[src/rtl/img_capture_stats.sv]
// Image sensor capture engine: arms on command, skips a programmable number of
// frames, streams one frame as 16-bit words and gathers sparse-grid statistics.
module img_capture_stats #(
  parameter int  PixelWidth    = 12,
  parameter int  SkipWidth     = 2,
  parameter int  StatWidth     = 18,
  parameter int  StrideLog2    = 2,
  parameter int  ThreshBits    = 7,
  parameter int  ImgPixelCount = 4096 * 4096,
  localparam int CountWidth    = $clog2(ImgPixelCount + 1)
) (
  input  logic                  clk,
  input  logic                  rst,
  input  logic                  cmd_capture,
  input  logic                  cmd_abort,
  input  logic [SkipWidth-1:0]  cmd_skipCount,
  input  logic [PixelWidth-1:0] img_d,
  input  logic                  img_fv,
  input  logic                  img_lv,
  input  logic                  w_ready,
  output logic                  w_trigger,
  output logic [15:0]           w_data,
  output logic                  status_busy,
  output logic                  status_done,
  output logic                  status_overflow,
  output logic [CountWidth-1:0] status_pixelCount,
  output logic [StatWidth-1:0]  status_highlightCount,
  output logic [StatWidth-1:0]  status_shadowCount
);
  typedef enum logic [2:0] {
    ST_IDLE, ST_ARM, ST_WAIT_FRAME, ST_SKIP, ST_CAPTURE
  } state_t;

  state_t                state_q, state_d;
  logic [SkipWidth-1:0]  skip_q, skip_d;
  logic [PixelWidth-1:0] s1_px_q, s1_px_d;
  logic                  s1_fv_q, s1_fv_d;
  logic                  s1_lv_q, s1_lv_d;
  logic                  fv_prev_q, fv_prev_d;
  logic                  lv_prev_q, lv_prev_d;
  logic [StrideLog2-1:0] x_q, x_d;
  logic [StrideLog2-1:0] y_q, y_d;
  logic                  trig_q, trig_d;
  logic [15:0]           data_q, data_d;
  logic                  done_q, done_d;
  logic                  ovf_q, ovf_d;
  logic [CountWidth-1:0] cnt_q, cnt_d;
  logic [StatWidth-1:0]  hi_q, hi_d;
  logic [StatWidth-1:0]  sh_q, sh_d;
  logic                  samp_vld_q, samp_vld_d;
  logic [ThreshBits-1:0] samp_top_q, samp_top_d;
  logic                  emit;
  logic [15:0]           word_fmt;

  // Low byte of the pixel goes in the upper byte of the word.
  if (PixelWidth > 8) begin : g_wide
    assign word_fmt = {s1_px_q[7:0], 8'(s1_px_q[PixelWidth-1:8])};
  end else begin : g_narrow
    assign word_fmt = {8'(s1_px_q), 8'h00};
  end

  always_ff @(posedge clk) begin
    if (rst) begin
      state_q    <= ST_IDLE;
      skip_q     <= '0;
      s1_px_q    <= '0;
      s1_fv_q    <= 1'b0;
      s1_lv_q    <= 1'b0;
      fv_prev_q  <= 1'b0;
      lv_prev_q  <= 1'b0;
      x_q        <= '0;
      y_q        <= '0;
      trig_q     <= 1'b0;
      data_q     <= '0;
      done_q     <= 1'b0;
      ovf_q      <= 1'b0;
      cnt_q      <= '0;
      hi_q       <= '0;
      sh_q       <= '0;
      samp_vld_q <= 1'b0;
      samp_top_q <= '0;
    end else begin
      state_q    <= state_d;
      skip_q     <= skip_d;
      s1_px_q    <= s1_px_d;
      s1_fv_q    <= s1_fv_d;
      s1_lv_q    <= s1_lv_d;
      fv_prev_q  <= fv_prev_d;
      lv_prev_q  <= lv_prev_d;
      x_q        <= x_d;
      y_q        <= y_d;
      trig_q     <= trig_d;
      data_q     <= data_d;
      done_q     <= done_d;
      ovf_q      <= ovf_d;
      cnt_q      <= cnt_d;
      hi_q       <= hi_d;
      sh_q       <= sh_d;
      samp_vld_q <= samp_vld_d;
      samp_top_q <= samp_top_d;
    end
  end

  always_comb begin
    state_d   = state_q;
    skip_d    = skip_q;
    s1_px_d   = img_d;
    s1_fv_d   = img_fv;
    s1_lv_d   = img_lv;
    fv_prev_d = s1_fv_q;
    lv_prev_d = s1_lv_q;
    done_d    = done_q;
    ovf_d     = ovf_q;
    cnt_d     = cnt_q;
    hi_d      = hi_q;
    sh_d      = sh_q;

    x_d = s1_lv_q ? x_q + 1'b1 : '0;
    y_d = !s1_fv_q ? '0 : ((lv_prev_q && !s1_lv_q) ? y_q + 1'b1 : y_q);

    // A pending command suppresses the word so nothing leaks out after abort/re-arm.
    emit       = (state_q == ST_CAPTURE) && s1_fv_q && s1_lv_q && !cmd_capture && !cmd_abort;
    trig_d     = emit;
    data_d     = emit ? word_fmt : data_q;
    samp_vld_d = emit && (x_q == '0) && (y_q == '0);
    samp_top_d = samp_vld_d ? s1_px_q[PixelWidth-1 -: ThreshBits] : samp_top_q;

    if (trig_q) begin
      if (w_ready) begin
        if (cnt_q != '1) cnt_d = cnt_q + 1'b1;
      end else begin
        ovf_d = 1'b1;
      end
    end

    if (samp_vld_q) begin
      if (&samp_top_q) begin
        if (hi_q != '1) hi_d = hi_q + 1'b1;
      end else if (~|samp_top_q) begin
        if (sh_q != '1) sh_d = sh_q + 1'b1;
      end
    end

    case (state_q)
      ST_ARM: begin
        cnt_d   = '0;
        ovf_d   = 1'b0;
        hi_d    = '0;
        sh_d    = '0;
        state_d = ST_WAIT_FRAME;
      end
      ST_WAIT_FRAME: begin
        if (s1_fv_q && !fv_prev_q) state_d = ST_SKIP;
      end
      ST_SKIP: begin
        if (skip_q != '0) begin
          skip_d  = skip_q - 1'b1;
          state_d = ST_WAIT_FRAME;
        end else begin
          state_d = ST_CAPTURE;
        end
      end
      ST_CAPTURE: begin
        if (!s1_fv_q) begin
          state_d = ST_IDLE;
          done_d  = ~done_q;
        end
      end
      default: ;
    endcase

    if (cmd_abort) begin
      state_d = ST_IDLE;
      done_d  = done_q;
    end
    if (cmd_capture) begin
      state_d = ST_ARM;
      skip_d  = cmd_skipCount;
      done_d  = done_q;
    end
  end

  assign w_trigger             = trig_q;
  assign w_data                = data_q;
  assign status_busy           = (state_q != ST_IDLE);
  assign status_done           = done_q;
  assign status_overflow       = ovf_q;
  assign status_pixelCount     = cnt_q;
  assign status_highlightCount = hi_q;
  assign status_shadowCount    = sh_q;
endmodule

[config.mk]
export PLATFORM = asap7
export DESIGN_NAME = img_capture_stats
export DESIGN_NICKNAME = d
export VERILOG_FILES = /design/src/rtl/img_capture_stats.sv
export SDC_FILE = /design/constraint.sdc
export NUM_CORES = 1
export LEC_CHECK = 0
export BUFFER_PORTS_ARGS = -buffer_cell BUFx2_ASAP7_75t_R
export CORE_AREA = 1.5 1.5 18.9 19.1
export CORNER = BC
export DETAILED_ROUTE_END_ITERATION = 8
export DIE_AREA = 0 0 20.4 20.6
export PLACE_DENSITY_LB_ADDON = 0.15
export SKIP_CTS_REPAIR_TIMING = 1
export SYNTH_ARGS = -nofsm -noshare
export SYNTH_HDL_FRONTEND = slang
export SYNTH_SLANG_ARGS = --single-unit
[constraint.sdc]
# times in ps, capacitances in fF
create_clock -name clk -period 260 [get_ports clk]
set_clock_uncertainty 15 [all_clocks]
set_input_delay 26 -clock clk [delete_from_list [all_inputs] [get_ports clk]]
set_output_delay 26 -clock clk [all_outputs]
set_load 1 [all_outputs]
==> impl_metrics.toml, run 1 <==
[outcome]
status = "finished clean"

[power_and_ir_drop]
p_sw_w = 0.000282
internal-power_w = 0.000847
seq_power_share = 0.564
powerDensity_nw_per_um2 = 12300
p_leak_nw = 58.4
pwr-share-comb = 0.059
peakVddDrop_uv = 3570
clkPwrFrac = 0.377
switching_share = 0.250

[die]
io_pins = 102
die-width_um = 20.4
die-area_um2 = 420
coreArea_um2 = 300
die_y_um = 20.6
rows = 64
start_util = 0.247

[sta]
finalCriticalPeriod_ps = 248
clock.fmax_ghz = 4.03
hold_viol = 0
worst_pin_slew_ps = 86.1
fin_setup_tns_ps = 0
setup_viol = 0
relSlewSlack = 0.731
finalCritPeriodShare = 0.954
grt_setup_unrepaired = "no"
drv_slew = 0
hold_slack_ps = 2.03

[grt]
track_usage = 0.0478
grt_pass1_vias = 4935
overflow = 0
grt_max_degree = 47
grt_pass1_wl_mm = 2.58

[yosys]
ys_ff_latch = 109
synthesis.area_um2 = 74.1
yosysMostFrequentCell = "DFFHQNx1"
syn_inst = 577
synth_top_area_cell = "DFFHQNx1"
async_flop_share = 0
ys_top_cells_by_area = "DFFHQNx1, OA211x2, INVx1"
syn_area_per_cell_um2 = 0.128
synthDistinctLibCells = 37
netlist.area_leader.share = 0.429
ys_warn_count = 1
synth_flop_cell = "DFFHQNx1"
seq_area_frac_synth = 0.429
synth_commonest_cells = "DFFHQNx1, INVx1, OA211x2"

[route]
drt_pass1_iterations = 4
avgViaCountPerCell = 6.38
drt_iter0_drc = 107
wl_m4_um = 130
wl_m2_um = 714
top_layer = "M5"
routed-wl-m3_um = 812
final_antenna_net_count = 0
via_count = 5573
wl_per_cell_um = 1.96
drc = 0
wl_mm = 1.71

[place]
dpl_cell_area_um2 = 84.2
hpwl_mm = 1.25
finalWeightedCongestion = 0.545
io_buffers = 97

[worst_setup_path]
cp-end-kind = "flip-flop"
critPathKind = "flip-flop to flip-flop"
cp_slowest_cell = "OR5x2"
crit_chain = "OR4x2, OR5x2, OAI21x1, OR3x1, AND3x1"
cp.required_ps = 290
critPathArrivalTime_ps = 278
worstSetupStartpointType = "flip-flop"
max_stage_delay_ps = 55
cp_max_fo = 13

[clocking]
cts_tree = "built"
cts_buffers = 9
clk_latency_ps = 53
cts-htree-levels = 3
clkTransAtPathRegs_ps = 28
cts-root-buf = "BUFx4"
cts_buffer_depth = 2
cts_sinks = 109

[finish]
diodes = 0
final_area_um2 = 91.7
final_nets = 761
drive_gt1_frac = 0.443
syn_to_final_growth_pct = 23.7
n_fill_cell = 1469

[job]
cap_violations = 0

[worst_hold_path]
hold_class = "primary input to flip-flop"
[power groups by stage]
stage	logic, W	registers (W)	clock network [W]
final	0.0000667	0.000636	0.000426
after global routing	0.0000709	0.000637	0.000452
after CTS	0.0000468	0.000636	0.000435
after detailed placement	0.0000467	0.000662	0
after global placement	0.0000465	0.000662	0
after floorplan	0.0000379	0.000661	0
[critical path: cells and delay by family (launching register included)]
family,cells,cell delay [ps]
AND/OR/NAND/NOR,4,133
flip-flops,1,49
AO/OA/AOI/OAI,1,41
[path summary, 6_finish.rpt]
check,end,cells after the start,startpoint,slack (ps)
setup / recovery,status_pixelCount[7],5,status_pixelCount[0],12
hold / removal,s1_px_q[3],5,img_d[3],2
setup reg to reg,status_pixelCount[7],5,status_pixelCount[0],12
hold reg to reg,status_highlightCount[17],1,status_highlightCount[17],25
[area by class of cell]
cell class / count / area [um^2] / area share
clock buffer: 11 / 1.59 / 0.0173
clock inverter: 5 / 1.17 / 0.0127
inverter: 100 / 4.37 / 0.0477
multi-input combinational: 339 / 35.7 / 0.390
sequential: 109 / 31.8 / 0.347
tap: 128 / 3.73 / 0.0407
tie: 4 / 0.175 / 0.00191
timing repair buffer: 177 / 13.1 / 0.143
[through the flow]
stage,util,worst slack [ps],instances,total power [W]
2_1_floorplan,-,17.5,580,0.000699
3_5_place_dp,0.280,13.3,793,0.000708
4_1_cts,0.290,14.9,809,0.00112
6_report,0.305,11.8,873,0.00113
5_1_grt,0.305,5.31,873,0.00116
3_3_place_gp,0.280,15.8,793,0.000708
[flip-flops by register name, summed over array words and instances, names as in the netlist, 2 cells and up]
name and count:
status_pixelCount 25, status_highlightCount 18, status_shadowCount 18, s1_px_q 12, w_data 12, samp_top_q 7, state_q 3, skip_q 2
x_q 2, y_q 2
[metal layers]
layer / up-vias / track usage
M4: 65 / 0.0205
M1: 2265 / -
M3: 252 / 0.0898
M6: 0 / 0
M2: 2991 / 0.109
M5: 0 / 0.0150
M7: - / 0
[cell usage in the layout, fill, tap and decap left out, types with 2 or more instances in the layout]
| cell type | count |
|---|---|
| AND2x2 | 35 |
| AND3x1 | 18 |
| AND4x1 | 8 |
| AND5x1 | 6 |
| AO21x1 | 15 |
| AOI211x1 | 4 |
| AOI21x1 | 12 |
| BUFx2 | 161 |
| BUFx3 | 16 |
| BUFx4 | 9 |
| CKINVDCx5p33 | 2 |
| DFFHQNx1 | 109 |
| INVx1 | 100 |
| NAND2x1 | 22 |
| NOR2x1 | 28 |
| NOR3x1 | 7 |
| OA211x2 | 42 |
| OA21x2 | 13 |
| OAI21x1 | 25 |
| OR2x2 | 19 |
| OR2x4 | 2 |
| OR3x1 | 24 |
| OR4x1 | 19 |
| OR4x2 | 5 |
| OR5x1 | 13 |
| TIELOx1 | 4 |
| XNOR2x2 | 12 |
| XOR2x2 | 2 |
[cell families after synthesis]
family,count (synthesis),share of synthesized area
DFF,109,0.429
and+or+nand+nor,212,0.276
AOI/OAI and AO/OA,113,0.175
buffers and inverters,128,0.0889
xor gates and xnor gates,14,0.0303
other,1,0.000590
Power figures use the tool's default switching activity.
==> inputs of run 2 (changes only) <==
--- a/config.mk
+++ b/config.mk
@@ -6,11 +6,11 @@
 export NUM_CORES = 1
 export LEC_CHECK = 0
 export BUFFER_PORTS_ARGS = -buffer_cell BUFx2_ASAP7_75t_R
-export CORE_AREA = 1.5 1.5 18.9 19.1
+export CORE_AREA = 1 1 18.4 18.6
 export CORNER = BC
 export DETAILED_ROUTE_END_ITERATION = 8
-export DIE_AREA = 0 0 20.4 20.6
-export PLACE_DENSITY_LB_ADDON = 0.15
+export DIE_AREA = 0 0 19.4 19.6
+export RECOVER_POWER = 25
 export SKIP_CTS_REPAIR_TIMING = 1
 export SYNTH_ARGS = -nofsm -noshare
 export SYNTH_HDL_FRONTEND = slang
==> run 2 against run 1 <==
  * Count of clock-buffer cells in the layout fell by 2
  * Via count fell by 2.4%
  * Register-to-register slack improved by 3 ps
  * Clock power fell by 7.5%
  * Critical path depth rose by 1
==> impl_metrics.toml, run 2 (synthesis gave the netlist of run 1 again) <==
[power_and_ir_drop]
clkPwrFrac = 0.358
seq_power_share = 0.579
p_sw_w = 0.000309
p_leak_nw = 59.0
pwr-share-comb = 0.063
switching_share = 0.281
powerDensity_nw_per_um2 = 11900
peakVddDrop_uv = 3770
internal-power_w = 0.000791

[sta]
drv_slew = 0
grt_setup_unrepaired = "no"
finalCriticalPeriod_ps = 246
clock.fmax_ghz = 4.07
setup_viol = 0
fin_setup_tns_ps = 0
worst_pin_slew_ps = 99.0
finalCritPeriodShare = 0.944
hold_viol = 0
relSlewSlack = 0.691

[worst_setup_path]
worstRegToRegCells = 6
reg2reg_from = "status_pixelCount[0]"
critPathArrivalTime_ps = 275
cp-end-kind = "flip-flop"
cp.required_ps = 289
worstSetupStartpointType = "flip-flop"
critPathKind = "flip-flop to flip-flop"
ff2ff_setup_slack_ps = 14
r2r-end = "status_pixelCount[21]"
cp_max_fo = 14

[grt]
grt_max_degree = 45
overflow = 0
grt_pass1_vias = 4859
track_usage = 0.0479
grt_pass1_wl_mm = 2.37

[clocking]
cts-htree-levels = 3
cts_tree = "built"
cts_sinks = 109
cts_buffers = 9
cts-root-buf = "BUFx4"
clk_latency_ps = 55
cts_buffer_depth = 2
clkTransAtPathRegs_ps = 31

[finish]
drive_gt1_frac = 0.450
instances_no_fill = 883
largest_reg_flops = 25
final_common_cell = "BUFx2"
n_fill_cell = 1395
final_cell_mix = "BUFx2, DFFHQNx1, INVx1, OA211x2, AND2x2"
final_nets = 771
syn_to_final_growth_pct = 25.2
diodes = 0

[route]
via_count = 5437
avgViaCountPerCell = 6.16
routed-wl-m3_um = 737
drt_pass1_iterations = 4
wl_m2_um = 669
wl_per_cell_um = 1.77
wl_m4_um = 110
final_antenna_net_count = 0
drc = 0
drt_iter0_drc = 73
wl_mm = 1.56

[die]
rows = 64
io_pins = 102
coreArea_um2 = 300
die-area_um2 = 380
die-width_um = 19.4
start_util = 0.247
die_y_um = 19.6

[place]
hpwl_mm = 1.13
dp_cells = 796
io_buffers = 97
finalWeightedCongestion = 0.532

[worst_hold_path]
min_delay_path_depth = 5
worstHoldEndpoint = "s1_px_q[10]"
hold_start = "img_d[10]"
hold_class = "primary input to flip-flop"

[outcome]
status = "finished clean"

[job]
cap_violations = 0
run 2: area by class of cell:
class	instances	area [um^2]	area share
Tap cell	128	3.73	0.0402
Inverter	100	4.37	0.0471
Clock inverter	7	2.13	0.0229
Sequential cell	109	31.8	0.343
Clock buffer	9	0.919	0.00990
Multi-Input combinational cell	339	35.7	0.385
Tie cell	4	0.175	0.00189
Timing Repair Buffer	187	14.0	0.150
run 2: power groups by stage:
stage	logic, W	registers, W	clock network (W)
floorplan	0.0000379	0.000661	0
global placement	0.0000466	0.000662	0
detailed placement	0.0000468	0.000662	0
CTS	0.0000468	0.000637	0.000401
global route	0.0000735	0.000637	0.000417
finish	0.0000694	0.000637	0.000394
run 2: critical path, cell delays in order, from the launching register on:
cell      delay [ps]
DFFHQNx1          50
OR4x2             35
OR5x2             54
NOR2x1            16
BUFx3             27
OA21x2            22
OA21x2            15
run 2: how the worst max path moves through the flow:
stage,startpoint,end,slack (ps),cells past startpoint
4_1_cts,status_pixelCount[0],status_pixelCount[21],19,6
5_1_grt,status_pixelCount[0],status_pixelCount[21],10,6
3_5_place_dp,status_pixelCount[1],status_pixelCount[19],19,6
6_report,status_pixelCount[0],status_pixelCount[21],14,6
2_1_floorplan,status_pixelCount[1],status_pixelCount[22],18,6
3_3_place_gp,status_pixelCount[1],status_pixelCount[19],20,6
run 2: stage by stage:
step / area [um^2] / setup WS [ps] / power (W) / util / hold WS (ps)
4_1_cts: 87.6 / 18.7 / 0.00108 / 0.292 / -36.0
3_3_place_gp: 84.6 / 20.3 / 0.000708 / 0.282 / 24.1
3_5_place_dp: 84.6 / 19.0 / 0.000708 / 0.282 / 24.8
5_1_grt: 92.8 / 9.68 / 0.00113 / 0.310 / 0.0185
2_1_floorplan: 74.3 / 17.5 / 0.000699 / - / 13.2
6_report: 92.8 / 14.5 / 0.00110 / 0.310 / 2.20
run 2: routing by layer:
| layer | GRT usage | share of wire |
|---|---|---|
| M7 | 0 | 0 |
| M6 | 0 | 0 |
| M5 | 0.0125 | 0.029 |
| M4 | 0.0193 | 0.070 |
| M3 | 0.0903 | 0.47 |
| M2 | 0.112 | 0.43 |
==> inputs of run 3 (changes only) <==
--- a/config.mk
+++ b/config.mk
@@ -10,6 +10,7 @@
 export CORNER = BC
 export DETAILED_ROUTE_END_ITERATION = 8
 export DIE_AREA = 0 0 19.4 19.6
+export PLACE_DENSITY_LB_ADDON = 0.25
 export RECOVER_POWER = 25
 export SKIP_CTS_REPAIR_TIMING = 1
 export SYNTH_ARGS = -nofsm -noshare
==> constraint.sdc (replaced) <==
# times in ps, capacitances in fF
create_clock -name clk -period 250 [get_ports clk]
set_clock_uncertainty 15 [all_clocks]
set_input_delay 25 -clock clk [delete_from_list [all_inputs] [get_ports clk]]
set_output_delay 25 -clock clk [all_outputs]
set_load 1 [all_outputs]
==> run 3 against run 2 <==
  * Register-to-register slack got worse by 3 ps
  * Global-route usage rose by 0.34 points
  * Die area did not move
  * Critical endpoint unchanged
  * Largest cell class unchanged
  * Largest power group unchanged
==> impl_metrics.toml, run 3 (synthesis gave the netlist of run 1 again) <==
[worst_setup_path]
cp_max_fo = 16
critPathArrivalTime_ps = 268
cp.required_ps = 279
r2r-end = "status_pixelCount[21]"
cp-end-kind = "flip-flop"
ff2ff_setup_slack_ps = 11
worstRegToRegCells = 6
critPathKind = "flip-flop to flip-flop"
worstSetupStartpointType = "flip-flop"
reg2reg_from = "status_pixelCount[2]"

[finish]
final_common_cell = "BUFx2"
largest_reg_flops = 25
diodes = 0
syn_to_final_growth_pct = 23.5
final_nets = 771
multi_input_area_um2 = 35.8
final_cell_mix = "BUFx2, DFFHQNx1, INVx1, OA211x2, AND2x2"
drive_gt1_frac = 0.448
ff_latch_area_um2 = 31.8
fin_util = 0.306
final_area_um2 = 91.6
n_fill_cell = 1429

[route]
drc = 0
final_antenna_net_count = 0
avgViaCountPerCell = 6.31
drt_iter0_drc = 105
routed-wl-m3_um = 779
wl_mm = 1.66
wl_per_cell_um = 1.88
drt_pass1_iterations = 3
via_count = 5568
wl_m2_um = 732
wl_m4_um = 95

[grt]
track_usage = 0.0513
top_usage_layer = "M2"
use_m4 = 0.0191
grt_pass1_wl_mm = 2.50
grt_pass1_vias = 4967
overflow = 0
m3_usage = 0.0967
grt_max_degree = 47
grt_use_m2 = 0.119

[place]
io_buffers = 97
hpwl_mm = 1.18
dpl_cell_area_um2 = 85.4
finalWeightedCongestion = 0.530

[sta]
hold_viol = 0
worst_pin_slew_ps = 90.8
setup_viol = 0
finalCriticalPeriod_ps = 239
relSlewSlack = 0.716
grt_setup_unrepaired = "no"
drv_slew = 0
finalCritPeriodShare = 0.955
fin_setup_tns_ps = 0
clock.fmax_ghz = 4.19

[outcome]
status = "finished clean"

[power_and_ir_drop]
powerDensity_nw_per_um2 = 12100
peakVddDrop_uv = 3710
p_leak_nw = 59.7

[die]
rows = 64
start_util = 0.247
die-area_um2 = 380
io_pins = 102
die-width_um = 19.4
coreArea_um2 = 300
die_y_um = 19.6

[clocking]
cts_buffers = 9
clk_latency_ps = 52
cts_buffer_depth = 2
clkTransAtPathRegs_ps = 24
cts_sinks = 109
cts-root-buf = "BUFx4"
cts_tree = "built"
cts-htree-levels = 3

[worst_hold_path]
hold_start = "cmd_abort"
min_delay_path_depth = 5
worstHoldEndpoint = "state_q[0]"
hold_class = "primary input to flip-flop"

[job]
cap_violations = 0
## run 3: cell count changes in the layout (fill, tap and decap cells not counted), moves of 2 or more
| cell | change |
|---|---|
| BUFx2 | -10 |
| BUFx3 | +9 |
| BUFx4f | +3 |
| CKINVDCx10 | -2 |
| CKINVDCx5p33 | -2 |
## run 3: worst max-delay path by stage
| stage | from | endpoint | slack, ps | cells after the start |
|---|---|---|---|---|
| 3_5_place_dp | status_pixelCount[2] | status_pixelCount[21] | 5 | 6 |
| 3_3_place_gp | status_pixelCount[2] | status_pixelCount[21] | 7 | 6 |
| 5_1_grt | status_pixelCount[2] | status_pixelCount[19] | 7 | 6 |
| 6_report | status_pixelCount[2] | status_pixelCount[21] | 11 | 6 |
| 4_1_cts | status_pixelCount[2] | status_pixelCount[21] | 7 | 6 |
| 2_1_floorplan | status_pixelCount[1] | status_pixelCount[22] | 8 | 6 |
## run 3: worst max-delay path, cell delays in order, from the launching register on
cell,delay [ps]
DFFHQNx1,44
OR4x2,45
OR5x2,53
NOR2x1,16
BUFx6f,21
OA21x2,19
OA21x2,15
## run 3: metal layers
layer  up-vias  share of wire
M1        2288              -
M2        3017           0.44
M3         203           0.47
M4          60          0.057
M5           0          0.030
M6           0              0
M7           -              0
## run 3: report_power, final
group          leakage (nW)   total, W  internal (W)  switching, W
Clock                  1.30   0.000375      0.000148      0.000227
Sequential             17.9   0.000661      0.000657    0.00000455
Combinational          40.5  0.0000692     0.0000373     0.0000319
## run 3: cell type report
type,count,share of cell area
tie,4,0.00191
tap,128,0.0408
sequential,109,0.347
clock buffer,13,0.0164
timing repair buffer,186,0.153
multi-input combinational,340,0.391
clock inverter,2,0.00191
inverter,100,0.0478
## run 3: per-stage QoR
stage | setup WS [ps] | instances | hold slack [ps] | power [W]
6_report | 11.2 | 882 | 2.64 | 0.00111
5_1_grt | 6.54 | 882 | 0.0802 | 0.00114
4_1_cts | 7.17 | 820 | -34.9 | 0.00110
3_5_place_dp | 4.59 | 805 | 23.8 | 0.000737
3_3_place_gp | 6.62 | 805 | 23.8 | 0.000737
2_1_floorplan | 7.53 | 580 | 12.2 | 0.000727
